`src/rtl/stream_mux_rr_pkg.sv`:
```
// Shared constants for the registered round-robin stream multiplexer.
// Optional packet locking is enabled with the STREAM_MUX_PKT_LOCK_EN macro.
package stream_mux_rr_pkg;

    localparam logic MODE_FIXED = 1'b0;
    localparam logic MODE_RR    = 1'b1;

    localparam int unsigned N_CH_MIN = 2;
    localparam int unsigned N_CH_MAX = 16;

    // Next channel index after idx, wrapping at n
    function automatic int unsigned wrap_inc(input int unsigned idx, input int unsigned n);
        return (idx + 1 >= n) ? 0 : idx + 1;
    endfunction

endpackage

```
`src/rtl/stream_mux_rr_if.sv`:
```
// Stream bundle between N_CH producers, the mux and one consumer.
// in_last/out_last exist only when STREAM_MUX_PKT_LOCK_EN is defined.
interface stream_mux_rr_if #(
    parameter int unsigned N_CH = 4,
    parameter int unsigned DW   = 8
);
    localparam int unsigned SELW = $clog2(N_CH);

    logic [N_CH-1:0]    in_valid;
    logic [N_CH*DW-1:0] in_data;
    logic [N_CH-1:0]    in_ready;
    logic               out_valid;
    logic [DW-1:0]      out_data;
    logic [SELW-1:0]    out_ch;
    logic               out_ready;
`ifdef STREAM_MUX_PKT_LOCK_EN
    logic [N_CH-1:0]    in_last;
    logic               out_last;
`endif

    // Producer/consumer side
    modport master (
        output in_valid, in_data, out_ready,
`ifdef STREAM_MUX_PKT_LOCK_EN
        output in_last,
        input  out_last,
`endif
        input  in_ready, out_valid, out_data, out_ch
    );

    // Mux side
    modport slave (
        input  in_valid, in_data, out_ready,
`ifdef STREAM_MUX_PKT_LOCK_EN
        input  in_last,
        output out_last,
`endif
        output in_ready, out_valid, out_data, out_ch
    );

endinterface

```
`src/rtl/stream_mux_rr_arbiter.sv`:
```
// Combinational rotate-priority arbiter: first requester at or above ptr, wrapping.
module rr_arbiter #(
    parameter  int unsigned N_CH = 4,
    localparam int unsigned SELW = $clog2(N_CH)
) (
    input  logic [N_CH-1:0] req,
    input  logic [SELW-1:0] ptr,
    output logic [N_CH-1:0] gnt,
    output logic [SELW-1:0] gnt_idx,
    output logic            any
);

    // Walk channels starting at ptr; the first one requesting wins
    always_comb begin
        logic [SELW-1:0] idx;
        gnt     = '0;
        gnt_idx = '0;
        any     = 1'b0;
        idx     = '0;
        for (int unsigned k = 0; k < N_CH; k++) begin
            idx = SELW'((32'(ptr) + k) % N_CH);
            if (!any && req[idx]) begin
                any      = 1'b1;
                gnt[idx] = 1'b1;
                gnt_idx  = idx;
            end
        end
    end

endmodule

```
`src/rtl/stream_mux_rr.sv`:
```
// N_CH-to-1 registered stream mux with fixed-select or round-robin grant.
// Define STREAM_MUX_PKT_LOCK_EN to hold the grant for a whole packet.
module stream_mux_rr
    import stream_mux_rr_pkg::*;
#(
    parameter  int unsigned N_CH = 4,
    parameter  int unsigned DW   = 8,
    localparam int unsigned SELW = $clog2(N_CH)
) (
    input  logic              clk,
    input  logic              rst_n,
    input  logic              mode,
    input  logic [SELW-1:0]   sel,
    stream_mux_rr_if.slave    s
);

    logic [SELW-1:0] rr_ptr;
    logic            load;
    logic            gnt_vld;
    logic [SELW-1:0] gnt_idx;
    logic [N_CH-1:0] gnt_oh;
    logic            xfer;
    logic [DW-1:0]   gnt_data;
    logic [N_CH-1:0] arb_gnt;
    logic [SELW-1:0] arb_idx;
    logic            arb_any;
    logic            ptr_adv;
    logic [SELW-1:0] ptr_next;

`ifdef STREAM_MUX_PKT_LOCK_EN
    logic            lock_q;
    logic [SELW-1:0] lock_ch_q;
    logic            gnt_last;
`endif

    rr_arbiter #(.N_CH(N_CH)) u_arb (
        .req     (s.in_valid),
        .ptr     (rr_ptr),
        .gnt     (arb_gnt),
        .gnt_idx (arb_idx),
        .any     (arb_any)
    );

    // Output stage accepts a new beat when empty or being drained
    assign load = !s.out_valid || s.out_ready;

    // Grant selection: packet lock overrides, else mode picks fixed or rotating
    always_comb begin
        gnt_vld = 1'b0;
        gnt_idx = '0;
        if (mode == MODE_RR) begin
            gnt_vld = arb_any;
            gnt_idx = arb_idx;
        end else begin
            for (int unsigned i = 0; i < N_CH; i++) begin
                if (SELW'(i) == sel && s.in_valid[i]) begin
                    gnt_vld = 1'b1;
                    gnt_idx = SELW'(i);
                end
            end
        end
`ifdef STREAM_MUX_PKT_LOCK_EN
        if (lock_q) begin
            gnt_vld = 1'b0;
            gnt_idx = lock_ch_q;
            for (int unsigned i = 0; i < N_CH; i++) begin
                if (SELW'(i) == lock_ch_q && s.in_valid[i]) begin
                    gnt_vld = 1'b1;
                end
            end
        end
`endif
    end

    // One-hot grant, granted data and per-channel ready
    always_comb begin
        gnt_oh   = '0;
        gnt_data = '0;
        for (int unsigned i = 0; i < N_CH; i++) begin
            if (SELW'(i) == gnt_idx) begin
                gnt_oh[i] = gnt_vld;
                gnt_data  = s.in_data[i*DW +: DW];
            end
        end
        s.in_ready = (rst_n && load) ? gnt_oh : '0;
    end

    assign xfer     = |(s.in_ready & s.in_valid);
    assign ptr_next = SELW'(wrap_inc(32'(gnt_idx), N_CH));

`ifdef STREAM_MUX_PKT_LOCK_EN
    // Last flag of the granted channel
    always_comb begin
        gnt_last = 1'b0;
        for (int unsigned i = 0; i < N_CH; i++) begin
            if (SELW'(i) == gnt_idx) gnt_last = s.in_last[i];
        end
    end
    assign ptr_adv = xfer && (mode == MODE_RR) && gnt_last;
`else
    assign ptr_adv = xfer && (mode == MODE_RR);
`endif

    // Output register, round-robin pointer and packet lock
    always_ff @(posedge clk) begin
        if (!rst_n) begin
            s.out_valid <= 1'b0;
            s.out_data  <= '0;
            s.out_ch    <= '0;
            rr_ptr      <= '0;
`ifdef STREAM_MUX_PKT_LOCK_EN
            s.out_last  <= 1'b0;
            lock_q      <= 1'b0;
            lock_ch_q   <= '0;
`endif
        end else begin
            if (load) begin
                if (xfer) begin
                    s.out_valid <= 1'b1;
                    s.out_data  <= gnt_data;
                    s.out_ch    <= gnt_idx;
`ifdef STREAM_MUX_PKT_LOCK_EN
                    s.out_last  <= gnt_last;
`endif
                end else begin
                    s.out_valid <= 1'b0;
                end
            end
            if (ptr_adv) rr_ptr <= ptr_next;
`ifdef STREAM_MUX_PKT_LOCK_EN
            if (xfer) begin
                lock_q    <= !gnt_last;
                lock_ch_q <= gnt_idx;
            end
`endif
        end
    end

endmodule
```
`src/flat_wrapper.sv`:
```
// flat-port wrapper written by rule: the top's interface ports become plain ports
module stream_mux_rr_flat import stream_mux_rr_pkg::*;
#(
    parameter  int unsigned N_CH = 4,
    parameter  int unsigned DW   = 8,
    localparam int unsigned SELW = $clog2(N_CH)
)
  (clk, rst_n, mode, sel, s_in_valid, s_in_data, s_out_ready, s_in_ready, s_out_valid, s_out_data, s_out_ch);
  stream_mux_rr_if #(.N_CH(N_CH), .DW(DW)) s_i ();
  input  logic clk;
  input  logic rst_n;
  input  logic mode;
  input  logic [SELW-1:0] sel;
  input wire logic [$bits(s_i.in_valid)-1:0] s_in_valid;
  input wire logic [$bits(s_i.in_data)-1:0] s_in_data;
  input wire logic [$bits(s_i.out_ready)-1:0] s_out_ready;
  output wire logic [$bits(s_i.in_ready)-1:0] s_in_ready;
  output wire logic [$bits(s_i.out_valid)-1:0] s_out_valid;
  output wire logic [$bits(s_i.out_data)-1:0] s_out_data;
  output wire logic [$bits(s_i.out_ch)-1:0] s_out_ch;
  assign s_i.in_valid = s_in_valid;
  assign s_i.in_data = s_in_data;
  assign s_i.out_ready = s_out_ready;
  assign s_in_ready = s_i.in_ready;
  assign s_out_valid = s_i.out_valid;
  assign s_out_data = s_i.out_data;
  assign s_out_ch = s_i.out_ch;
  stream_mux_rr #(.N_CH(N_CH), .DW(DW)) u_core (.clk(clk), .rst_n(rst_n), .mode(mode), .sel(sel), .s(s_i));
endmodule
```
`config.mk`:
```
export PLATFORM = asap7
export DESIGN_NAME = stream_mux_rr_flat
export DESIGN_NICKNAME = d
export VERILOG_FILES = /design/src/rtl/stream_mux_rr_pkg.sv /design/src/rtl/stream_mux_rr_if.sv /design/src/rtl/stream_mux_rr_arbiter.sv /design/src/rtl/stream_mux_rr.sv /design/src/flat_wrapper.sv
export SDC_FILE = /design/constraint.sdc
export NUM_CORES = 1
export LEC_CHECK = 0
export BUFFER_PORTS_ARGS = -buffer_cell BUFx2_ASAP7_75t_R
export CAP_MARGIN = 40
export CELL_PAD_IN_SITES_DETAIL_PLACEMENT = 0
export CELL_PAD_IN_SITES_GLOBAL_PLACEMENT = 2
export CORE_ASPECT_RATIO = 2
export CORE_MARGIN = 1.2
export CORE_UTILIZATION = 30
export CORNER = TC
export DETAILED_ROUTE_END_ITERATION = 10
export PLACE_DENSITY = 0.95
export SLEW_MARGIN = 10
export SYNTH_ARGS = -nofsm -noshare
export SYNTH_HDL_FRONTEND = slang
export SYNTH_SLANG_ARGS = --single-unit
```
`constraint.sdc`:
```
# times in ps, capacitances in fF
create_clock -name clk -period 540 [get_ports clk]
set_input_delay 108 -clock clk [delete_from_list [all_inputs] [get_ports clk]]
set_output_delay 108 -clock clk [all_outputs]
set_load 0.5 [all_outputs]
```
Word level (Yosys, flattened, before mapping)
Cells that the tools add are included.
{ "op_classes": {"add_sub_neg": 4, "multipliers": 0, "div": 0, "n_lt_le_gt_ge": 5, "n_eq_ne": 6, "shift": 0, "muxes": 36, "bitwise": 1, "reduce_logical": 18} }
{ "op_table": {"columns": ["op", "n"], "rows": [
  ["8-bit 2-to-1 mux", 4],
  ["1-bit 2-to-1 mux", 19],
  ["2-bit 2-to-1 mux", 8],
  ["2-bit by 3-bit < comparator with 1-bit output, second input constant", 4],
  ["1-bit logical AND", 9],
  ["1-bit binary-select mux with 2-bit select", 4],
  ["2-bit == test, first input constant", 4],
  ["2-bit adder, second input constant", 2],
  ["4-bit AND", 1],
  ["1-bit by 2-bit == test with 1-bit output, first input constant", 2],
  ["1-bit logical NOT", 4],
  ["2-bit logical NOT", 2],
  ["4-bit 2-to-1 mux", 1],
  ["4-bit OR reduction", 1],
  ["2-bit by 1-bit adder with 3-bit output, second input constant", 1],
  ["3-bit greater-or-equal comparator, second input constant", 1],
  ["2-bit by 1-bit adder with 2-bit output, second input constant", 1],
  ["2-bit AND reduction", 1],
  ["1-bit logical OR", 1]
]} }
{ "word_totals": {"reg_bits": 13, "latchBits": 0, "ram_bits": 0, "romBits": 0, "inputBits": 42, "output_inout_bits": 15, "wordCells": 74, "mem_count": 0} }

Depth between registers and ports, before layout
Gate-level depths: netlist of the first run.
{ "logic_depth": {"depth_word": 19, "mapped_depth": 9, "depth_no_buf": 7} }

By module
Synthesis of the first run repeated with hierarchy kept, for this count alone.
{ "unflattened": {"cells_unflattened": 197, "area_unflattened_um2": 22.584} }
{ "by_module_without_submodules": {"columns": ["module", "instances", "cells_per_inst", "area_per_inst_um2"], "rows": [
  ["stream_mux_rr", 1, 164, 18.881],
  ["rr_arbiter", 1, 33, 3.703]
]} }

Worst setup path after synthesis of the first run
OpenSTA, ideal clock, no wires.
{ "synth_timing": {"kind": "input-to-output", "from": "input s_in_valid[2]", "to": "output s_in_ready[3]", "arrival_ps": 281.2, "setup_slack_ps": 150.8, "path_stages": 7, "path_buffers": 1, "path_cell_list": "INVx1 OA211x2 OA21x2 OAI21x1 BUFx6f NOR2x1 AND2x2"} }
{ "synth_via": {"elab_chain_cells": 16} }
{ "synth_rtl": {"columns": ["item", "line", "source"], "rows": [
  ["from (decl)", "flat_wrapper.sv:14", "input wire logic [$bits(s_i.in_valid)-1:0] s_in_valid;"],
  ["1-bit binary-select mux with 2-bit select", "stream_mux_rr_arbiter.sv:22", "if (!any && req[idx]) begin"],
  ["1-bit 2-to-1 mux (not written as such)", "stream_mux_rr_arbiter.sv:22", null],
  ["1-bit 2-to-1 mux", "stream_mux_rr_arbiter.sv:22", null],
  ["1-bit logical NOT", "stream_mux_rr_arbiter.sv:22", null],
  ["1-bit logical AND", "stream_mux_rr_arbiter.sv:22", null],
  ["1-bit 2-to-1 mux", "stream_mux_rr_arbiter.sv:22", null],
  ["1-bit logical NOT", "stream_mux_rr_arbiter.sv:22", null],
  ["1-bit logical AND", "stream_mux_rr_arbiter.sv:22", null],
  ["1-bit 2-to-1 mux", "stream_mux_rr_arbiter.sv:22", null],
  ["1-bit logical NOT", "stream_mux_rr_arbiter.sv:22", null],
  ["1-bit logical AND", "stream_mux_rr_arbiter.sv:22", null],
  ["2-bit 2-to-1 mux", "stream_mux_rr_arbiter.sv:22", null],
  ["2-bit 2-to-1 mux", "stream_mux_rr.sv:51", "if (mode == MODE_RR) begin"],
  ["2-bit == test", "stream_mux_rr.sv:80", "if (SELW'(i) == gnt_idx) begin"],
  ["1-bit 2-to-1 mux (*)", "stream_mux_rr.sv:80", null],
  ["4-bit 2-to-1 mux (*)", "stream_mux_rr.sv:85", "s.in_ready = (rst_n && load) ? gnt_oh : '0;"],
  ["to (decl)", "flat_wrapper.sv:17", "output wire logic [$bits(s_i.in_ready)-1:0] s_in_ready;"]
]} }
Mark *: on every way between the ends. The rest lies on a longest branch, timed or not. The select of a mux whose other input is x is not followed.

Worst setup path in the final report of the first run
{ "layout_timing": {"from": "input s_in_valid[2]", "to": "output s_in_ready[2]"} }
Same word-level chain as after synthesis.

==> results of run 1 <==
==> sequential cells by signal, summed over array words and instances, names as in the netlist <==
register / flops
u_core.s.out_ch: 2
u_core.rr_ptr: 2
u_core.s.out_valid: 1
u_core.s.out_data: 8
==> synth_stat cells (3+ instances only) <==
cell,number,area [um^2]
OA21x2,4,0.4082
AND3x1,15,1.312
BUFx2,3,0.2187
OAI21x1,3,0.3499
NOR2x1,5,0.4374
AOI21x1,4,0.4666
OR3x1,7,0.6124
AND2x2,13,1.137
BUFx6f,3,0.4374
AO221x1,4,0.5832
AND2x4,3,0.4374
DFFHQNx1,13,3.791
NAND2x1,10,0.8748
AO21x1,21,1.837
OA211x2,6,0.6998
INVx1,21,0.9185
AO221x2,3,0.4811
==> power groups by stage <==
stage	Sequential [uW]	Clock, uW	Combinational [uW]
final	36.0	16.7	42.4
after global routing	36.2	17.7	44.7
after CTS	36.0	16.7	42.7
after detailed placement	37.2	0	42.6
after global placement	37.1	0	42.6
after floorplan	36.3	0	31.9
==> cells by family after synthesis <==
| group | count (synthesis) | share of synthesized area, % |
|---|---|---|
| simple gates | 59 | 32.16 |
| buf+inv | 29 | 11.32 |
| compound gates | 51 | 34.22 |
| flops | 13 | 22.30 |
==> worst paths after layout <==
check                                   startpoint                    to  slack (ps)  cells past startpoint
worst max-delay path                 s_in_valid[2]         s_in_ready[2]         100                      8
worst min-delay path            u_core.s.out_ch[0]    u_core.s.out_ch[0]          58                      1
worst max register to register    u_core.rr_ptr[0]  u_core.s.out_data[7]         210                      8
worst min register to register  u_core.s.out_ch[0]    u_core.s.out_ch[0]          58                      1
==> per-stage QoR <==
stage               power [uW]  cells  worst slack, ps
detailed placement       79.79    280            101.4
CTS                      95.47    284            101.4
floorplan                68.16    152            150.8
global route             98.58    284            92.21
global placement         79.72    280            102.9
finish                   95.02    284            100.0
==> routing by layer <==
metal	up-vias	wire, um
M7	-	0
M3	84	238
M1	646	-
M5	0	47
M6	0	0
M2	802	138
M4	35	34
==> layout make-up <==
type,instances,area (um^2),share of cell area (%)
timing repair buffer,60,4.432,19.33
tap,76,2.216,9.663
multi-input combinational,110,11.28,49.21
sequential,13,3.791,16.53
inverter,21,0.9185,4.005
clock buffer,4,0.2916,1.271
==> worst reg2reg max path: stages (launching register included) <==
cell	delay, ps
DFFHQNx1	79
INVx1	30
AND4x1	40
OR3x1	23
OA31x2	29
BUFx3	33
AND2x2	36
AO21x1	22
AO221x2	30
==> results.yml, run 1 <==
critical_path:
  cp_slowest_cell: "AND4x2"
  cpPeakStageDelay_ps: 41
  crit_chain: "BUFx2 > INVx1 > AND4x2 > OA21x2 > OA31x2 > BUFx3 > AND3x1 > BUFx2"
  critPathLaunchType: "primary input"
  critPathKind: "in2out"
  cp.arrival_ps: 332
  path_buf_inv: 4
  cpMostUsedCell: "BUFx2"
  cp_max_fo: 16
  critPathRequiredTime_ps: 432
  critPathTopFamily: "buffers and inverters"
  crit_path_end_kind: "primary output"
synth:
  ys_warn_count: 1
  ys_ff_latch: 13
  ys_seq_area_share_pct: 22.30
  synth_cells: 152
  synth_nets: 194
  ys_async_sr_fraction_pct: 0
  yosys_most_used_dff: "DFFHQNx1"
  synth_cell_types: 28
  syn-cell-area_um2: 17.00
  avgSynthCellArea_um2: 0.1118
die:
  row_count: 38
  initial_core_util_pct: 31.63
  ioPinCount: 57
  die_w_um: 7.722
  core-area_um2: 53.74
  die_h_um: 13.04
  dieArea_um2: 100.7
final_layout:
  diodes: 0
  design_area_um2: 22.93
  layout_common_cells: "60 x BUFx2, 21 x INVx1, 21 x AO21x1"
  fin_nets: 251
  fin_util_pct: 42.68
  syn_to_final_growth_pct: 34.91
  num-fill-cells: 319
  final_common_cell: "BUFx2"
  drive_gt1_share_pct: 47.12
route:
  drc_errors: 0
  final_antenna_net_count: 0
  vias_per_cell: 5.518
  drt-pass1-iter-count: 3
  vias: 1567
  drt_iter0_markers: 50
  wl_per_cell_um: 1.613
  wirelength_um: 458
clock_network:
  clk_pin_slew_ps: 24
  cts_resized: 0
  clock_latency_ps: 41
  cts_num_sinks: 13
  ctsHoldBuffers: 0
  clockRootBuffer: "BUFx2"
  cts_tree: "built"
  clk_path_buf_depth: 2
  cts_made_buffers: 3
  htreeDepth: 1
  cts_setup_buffers: 0
timing:
  max_freq_mhz: 2273
  fin_crit_sh_pct: 81.48
  setup-tns-final_ps: 0
  slew_viol_final: 0
  hold_viol: 0
  finalCriticalPeriod_ps: 440.0
  slew_headroom_pct: 75.53
  hold_slack_ps: 58.47
  worst_pin_slew_ps: 78.32
  setup_viol: 0
  finClkSkew_ps: 2.466
  grt_setup_unrepaired: "no"
min_path:
  hold_class: "reg2reg"
pwr:
  powerDensity_nw_per_um2: 4143
  swShare_pct: 32.19
  clkPwrFrac_pct: 17.5
  irDropWorstVdd_uv: 1715
  switching_power_uw: 30.59
  combPwrFrac_pct: 44.6
  p_int_uw: 64.41
  p_leak_uw: 0.01780
  power_frac_seq_pct: 37.9
placement:
  io_buffer_count: 56
  dpl_cell_area_um2: 22.64
  place.gp.congestion: 0.5001
  dpl.hpwl_um: 403
grt:
  grt_busiest_layer: "M3"
  grt_pass1_vias: 1592
  grt_overflow_total: 0
  grtUsagem4_pct: 1.326
  grt_usage_pct: 5.600
  grtUsagem2_pct: 9.473
  grt_pass1_wl_um: 708
  use_m3_pct: 12.24
  grt_max_degree: 17
outcome:
  status: "completed"
job:
  cap_violations: 0
Note: power is estimated with default switching activity, not from simulation.
==> inputs of run 2 (changes only) <==
--- a/config.mk
+++ b/config.mk
@@ -11,10 +11,10 @@
 export CELL_PAD_IN_SITES_GLOBAL_PLACEMENT = 2
 export CORE_ASPECT_RATIO = 2
 export CORE_MARGIN = 1.2
-export CORE_UTILIZATION = 30
+export CORE_UTILIZATION = 25
 export CORNER = TC
 export DETAILED_ROUTE_END_ITERATION = 10
-export PLACE_DENSITY = 0.95
+export PLACE_DENSITY = 0.86
 export SLEW_MARGIN = 10
 export SYNTH_ARGS = -nofsm -noshare
 export SYNTH_HDL_FRONTEND = slang
==> constraint.sdc (replaced) <==
# times in ps, capacitances in fF
create_clock -name clk -period 385 [get_ports clk]
set_input_delay 77 -clock clk [delete_from_list [all_inputs] [get_ports clk]]
set_output_delay 77 -clock clk [all_outputs]
set_load 0.5 [all_outputs]
==> results.yml, run 2 (synthesized netlist as in run 1, its figures left out) <==
route:
  wirelength_um: 500
  final_antenna_net_count: 0
  drc_errors: 0
  wl_per_cell_um: 1.623
  vias_per_cell: 5.432
  drt_iter0_markers: 40
  drt-pass1-iter-count: 2
  vias: 1673
final_layout:
  num-fill-cells: 388
  final_common_cell: "BUFx2"
  multi_input_area_um2: 11.46
  largest_register: "u_core.s.out_data"
  layout_common_cells: "53 x BUFx2, 22 x BUFx3, 21 x INVx1, 21 x AO21x1, 15 x AND3x1"
  reg_top3: "u_core.s.out_data x8, u_core.rr_ptr x2, u_core.s.out_ch x2"
  instances_no_fill: 308
  drive_gt1_share_pct: 52.23
  fin_util_pct: 38.18
  largest_reg_flops: 8
  fin_nets: 267
  syn_to_final_growth_pct: 47.17
  regArea_um2: 3.805
  diodes: 0
placement:
  io_buffer_count: 56
  dp.cells: 292
  place.gp.congestion: 0.4622
  dpl.hpwl_um: 430
critical_path:
  critPathRequiredTime_ps: 308
  critPathKind: "reg2out"
  crit_chain: "BUFx3 > NOR2x2 > AND3x1 > OA21x2 > OA31x2 > BUFx3 > AND2x4 > BUFx6f"
  path_buf_inv: 3
  cpPeakStageDelay_ps: 63
  cpMostUsedCell: "BUFx3"
  cp_slowest_cell: "DFFHQNx1"
  critPathLaunchType: "flop"
  cp.arrival_ps: 306
  cp_max_fo: 5
  crit_path_end_kind: "primary output"
  critPathTopFamily: "buffers and inverters"
clock_network:
  clockRootBuffer: "BUFx4"
  cts_tree: "built"
  clock_latency_ps: 48
  htreeDepth: 1
  clk_path_buf_depth: 2
  cts_made_buffers: 3
  clk_pin_slew_ps: 17
  cts_num_sinks: 13
  ctsHoldBuffers: 0
grt:
  grt_max_degree: 15
  grt_pass1_wl_um: 760
  grt_usage_pct: 5.318
  grt_overflow_total: 0
  grt_pass1_vias: 1761
pwr:
  p_leak_uw: 0.02089
  powerDensity_nw_per_um2: 5925
  irDropWorstVdd_uv: 2772
timing:
  slew_headroom_pct: 83.85
  grt_setup_unrepaired: "yes"
  max_freq_mhz: 2609
  finClkSkew_ps: 1.137
  fin_crit_sh_pct: 99.54
  worst_pin_slew_ps: 51.69
  setup_viol: 0
  hold_slack_ps: 58.16
  slew_viol_final: 0
  finalCriticalPeriod_ps: 383.2
  hold_viol: 0
die:
  core-area_um2: 65.52
  ioPinCount: 57
  dieArea_um2: 115.7
  initial_core_util_pct: 25.95
  die_h_um: 14.06
  die_w_um: 8.230
  row_count: 42
min_path:
  hold_class: "in2reg"
outcome:
  status: "completed"
job:
  cap_violations: 0
==> run 2: changes by cell type in the layout (fill, tap and decap cells not counted) <==
cell      previous run  this run
BUFx3                4        22
BUFx2               60        53
BUFx4                0         3
BUFx6f               0         2
NOR2x1               5         3
NOR2x2               0         2
AND2x2              13        12
AND2x4               3         4
DFFHQNx1            13        12
DFFHQNx2             0         1
==> run 2: timing repair <==
action / in CTS / in global routing
setup endpoints to repair: 4 / 4
gates resized for setup: 7 / 2
pin swaps: 5 / 1
setup buffers: 9 / 3
cloned: 0 / 0
==> run 2: stage by stage <==
stage	setup TNS, ps	worst slack (ps)	power (uW)	instance area, um^2
2_1_floorplan	0	57.84	95.60	17.00
3_3_place_gp	0	8.395	114.0	23.23
3_5_place_dp	0	6.456	114.2	23.23
4_1_cts	-2.160	-1.764	147.8	24.68
5_1_grt	-28.69	-10.57	153.7	25.02
6_report	0	1.753	148.3	25.02
==> run 2: path summary, 6_finish.rpt <==
kind | from | slack (ps) | cells after the start | endpoint
setup / recovery | u_core.rr_ptr[1] | 2 | 8 | s_in_ready[3]
hold / removal | s_out_ready | 58 | 3 | u_core.s.out_valid
hold reg to reg | u_core.s.out_ch[0] | 58 | 1 | u_core.s.out_ch[0]
setup reg to reg | u_core.rr_ptr[1] | 52 | 10 | u_core.s.out_data[5]
==> run 2: final cells by class <==
cell class / count / share of cell area, %
Timing Repair Buffer: 76 / 24.01
Multi-Input combinational cell: 110 / 45.80
Sequential cell: 13 / 15.21
Tap cell: 84 / 9.790
Inverter: 21 / 3.671
Clock buffer: 4 / 1.515
==> run 2: power breakdown <==
group	leakage (uW)	internal (uW)	switching (uW)	total, uW
registers	0.00300	48.0	2.23	50.2
clock network	0.000426	16.6	13.0	29.5
logic	0.0175	38.3	30.2	68.5
==> run 2: layer usage <==
metal  wire [um]  global-route usage, %
M7             0                      0
M6             0                      0
M5            62                  4.572
M4            25                 0.7854
M3           269                  12.32
M2           143                  8.040
==> run 2: worst register-to-register path, stage by stage (launching register included) <==
cell and delay (ps):
DFFHQNx1 63, BUFx3 33, NOR2x2 15, AND3x1 30, OA21x2 24, OA31x2 35
BUFx3 24, BUFx3 27, AND2x2 26, AO21x1 15, AO221x2 30
==> inputs of run 3 (changes only) <==
--- a/config.mk
+++ b/config.mk
@@ -5,16 +5,17 @@
 export SDC_FILE = /design/constraint.sdc
 export NUM_CORES = 1
 export LEC_CHECK = 0
+export ABC_AREA = 1
 export BUFFER_PORTS_ARGS = -buffer_cell BUFx2_ASAP7_75t_R
 export CAP_MARGIN = 40
 export CELL_PAD_IN_SITES_DETAIL_PLACEMENT = 0
 export CELL_PAD_IN_SITES_GLOBAL_PLACEMENT = 2
 export CORE_ASPECT_RATIO = 2
 export CORE_MARGIN = 1.2
-export CORE_UTILIZATION = 25
+export CORE_UTILIZATION = 31
 export CORNER = TC
 export DETAILED_ROUTE_END_ITERATION = 10
-export PLACE_DENSITY = 0.86
+export PLACE_DENSITY = 0.9
 export SLEW_MARGIN = 10
 export SYNTH_ARGS = -nofsm -noshare
 export SYNTH_HDL_FRONTEND = slang
==> constraint.sdc (replaced) <==
# times in ps, capacitances in fF
create_clock -name clk -period 360 [get_ports clk]
set_input_delay 72 -clock clk [delete_from_list [all_inputs] [get_ports clk]]
set_output_delay 72 -clock clk [all_outputs]
set_load 0.5 [all_outputs]
==> results.yml, run 3 <==
clock_network:
  htreeDepth: 1
  clock_latency_ps: 49
  cts_made_buffers: 3
  cts_tree: "built"
  clk_path_buf_depth: 2
  clockRootBuffer: "BUFx4"
  cts_num_sinks: 13
  clk_pin_slew_ps: 18
placement:
  dpl.hpwl_um: 483.5
  place_ws_ps: -14.74
  place.gp.congestion: 0.5009
  dp.cells: 400
  dpl_cell_area_um2: 32.79
  io_buffer_count: 56
synth:
  ys_seq_area_share_pct: 15.42
  avgSynthCellArea_um2: 0.1073
  ys_warn_count: 1
  synth_cell_types: 25
  synth_nets: 271
  syn-cell-area_um2: 24.58
  synth_commonest_cells: "57 x INVx1, 29 x NOR2x1, 21 x NOR3x1"
  synth.area.top_cells: "DFFHQNx1 15%, NOR3x1 14%, NOR2x1 10%, INVx1 10%, OAI21x1 8.1%"
  synth_top_area_cell: "DFFHQNx1"
  ys_async_sr_fraction_pct: 0
  synth_top_area_share_pct: 15.42
  ys_ff_latch: 13
  yosys_most_used_dff: "DFFHQNx1"
  synth_cells: 229
  synth_most_common_cell: "INVx1"
die:
  core-area_um2: 77.13
  initial_core_util_pct: 31.87
  dieArea_um2: 130.4
  die_w_um: 8.696
  row_count: 46
  die_h_um: 14.99
  ioPinCount: 57
job:
  cap_violations: 0
route:
  m3_length_um: 280
  drc_errors: 0
  drt_iter0_markers: 21
  wirelength_um: 563
  vias: 2030
  final_antenna_net_count: 0
  wl_m2_um: 214
  m4_length_um: 45
  vias_per_cell: 4.939
  drt-pass1-iter-count: 2
  wl_per_cell_um: 1.370
critical_path:
  cpMostUsedCell: "BUFx3"
  critPathTopFamily: "simple AND/OR/NAND/NOR gates"
  path_buf_inv: 3
  crit_path_end_kind: "primary output"
  critPathRequiredTime_ps: 288
  critPathLaunchType: "flop"
  cp_slowest_cell: "DFFHQNx1"
  crit_chain: "BUFx3 > XOR2x1 > OAI21x1 > NAND2x2 > AND3x4 > INVx2 > AOI21x1 > NAND2x1 > NOR2x1 > BUFx3"
  cpPeakStageDelay_ps: 67
  cp_max_fo: 4
  cp.arrival_ps: 344
  critPathKind: "reg2out"
outcome:
  status: "finished with violations"
  violations: "setup timing"
min_path:
  hold_class: "in2reg"
final_layout:
  instances_no_fill: 411
  largest_register: "u_core.s.out_data"
  design_area_um2: 34.00
  reg_top3: "u_core.s.out_data x8, u_core.rr_ptr x2, u_core.s.out_ch x2"
  fin_nets: 362
  final_common_cell: "INVx1"
  largest_reg_flops: 8
  layout_common_cells: "56 x INVx1, 53 x BUFx2, 38 x BUFx3"
  diodes: 0
  syn_to_final_growth_pct: 38.32
  fin_util_pct: 44.08
  drive_gt1_share_pct: 42.32
timing:
  worst_pin_slew_ps: 83.15
  grt_setup_unrepaired: "yes"
  setup_viol: 4
  finClkSkew_ps: 2.109
  slew_viol_final: 0
  finalCriticalPeriod_ps: 416.3
  slew_headroom_pct: 74.01
  setup_slack_ps: -56.27
  max_freq_mhz: 2402
  fin_crit_sh_pct: 115.6
  setup-tns-final_ps: -204.7
  hold_viol: 0
grt:
  grt_max_degree: 12
  grt_pass1_vias: 2180
  grt_usage_pct: 5.523
  grt_pass1_wl_um: 948
  grt_overflow_total: 0
pwr:
  irDropWorstVdd_uv: 1588
  p_leak_uw: 0.02650
  powerDensity_nw_per_um2: 6192
## run 3: cell types whose count changed in the layout (fill, tap and decap cells not counted), moves of 12 or more
cell	change
OAI21x1	+14
NOR2x1	+26
BUFx3	+16
AOI21x1	+12
INVx1	+35
NOR3x1	+20
AO21x1	-17
OA21x2	+15
## run 3: routing by layer
| layer | track usage (%) | part of all wire, % | vias to the layer above |
|---|---|---|---|
| M1 | - | - | 890 |
| M2 | 10.90 | 38 | 1026 |
| M3 | 11.99 | 50 | 92 |
| M4 | 2.089 | 8.0 | 22 |
| M5 | 1.577 | 4.1 | 0 |
| M6 | 0 | 0 | 0 |
| M7 | 0 | 0 | - |
## run 3: cell families after synthesis
group / count (synthesis) / share of synthesized area (%)
xor+xnor: 2 / 1.364
flops: 13 / 15.42
simple gates: 92 / 42.23
compound gates: 56 / 24.97
buf+inv: 66 / 16.01
## run 3: layout make-up
type,count,area (um^2)
clock buffer,4,0.3791
fill,451,43.13
inverter,58,2.566
multi-input combinational,150,16.91
sequential,13,3.791
tap,92,2.683
timing repair buffer,94,7.669
## run 3: tightest hold or removal path, delay by kind of cell
family	cells	cell delay (ps)
buf+inv	1	16
compound gates	2	21
## run 3: timing repair
item | CTS | global route
setup buffers | 4 | 4
pin swaps | 2 | 12
hold buffers | 0 | 0
cloned | 2 | 0
endpoints found under the setup margin | 4 | 10
gates resized for setup | 7 | 4
## run 3: path summary, 6_finish.rpt
path | from | to | slack (ps) | cells past startpoint
max | u_core.rr_ptr[0] | s_in_ready[3] | -56 | 10
min | s_in_data[25] | u_core.s.out_data[1] | 45 | 3
max reg2reg | u_core.rr_ptr[0] | u_core.s.out_data[0] | 5 | 15
min reg2reg | u_core.s.out_data[5] | u_core.s.out_data[5] | 69 | 2
## run 3: power breakdown
part / leakage, uW / switching, uW / internal [uW]
clock: 0.000426 / 14.5 / 17.7
combinational: 0.0231 / 65.8 / 58.5
sequential: 0.00295 / 3.41 / 50.6
## run 3: through the flow
step	total power [uW]	hold slack (ps)
after global routing	219.5	45.06
after floorplan	144.7	64.57
after detailed placement	174.9	68.00
after global placement	174.1	66.71
final	210.5	44.68
after CTS	210.5	46.38
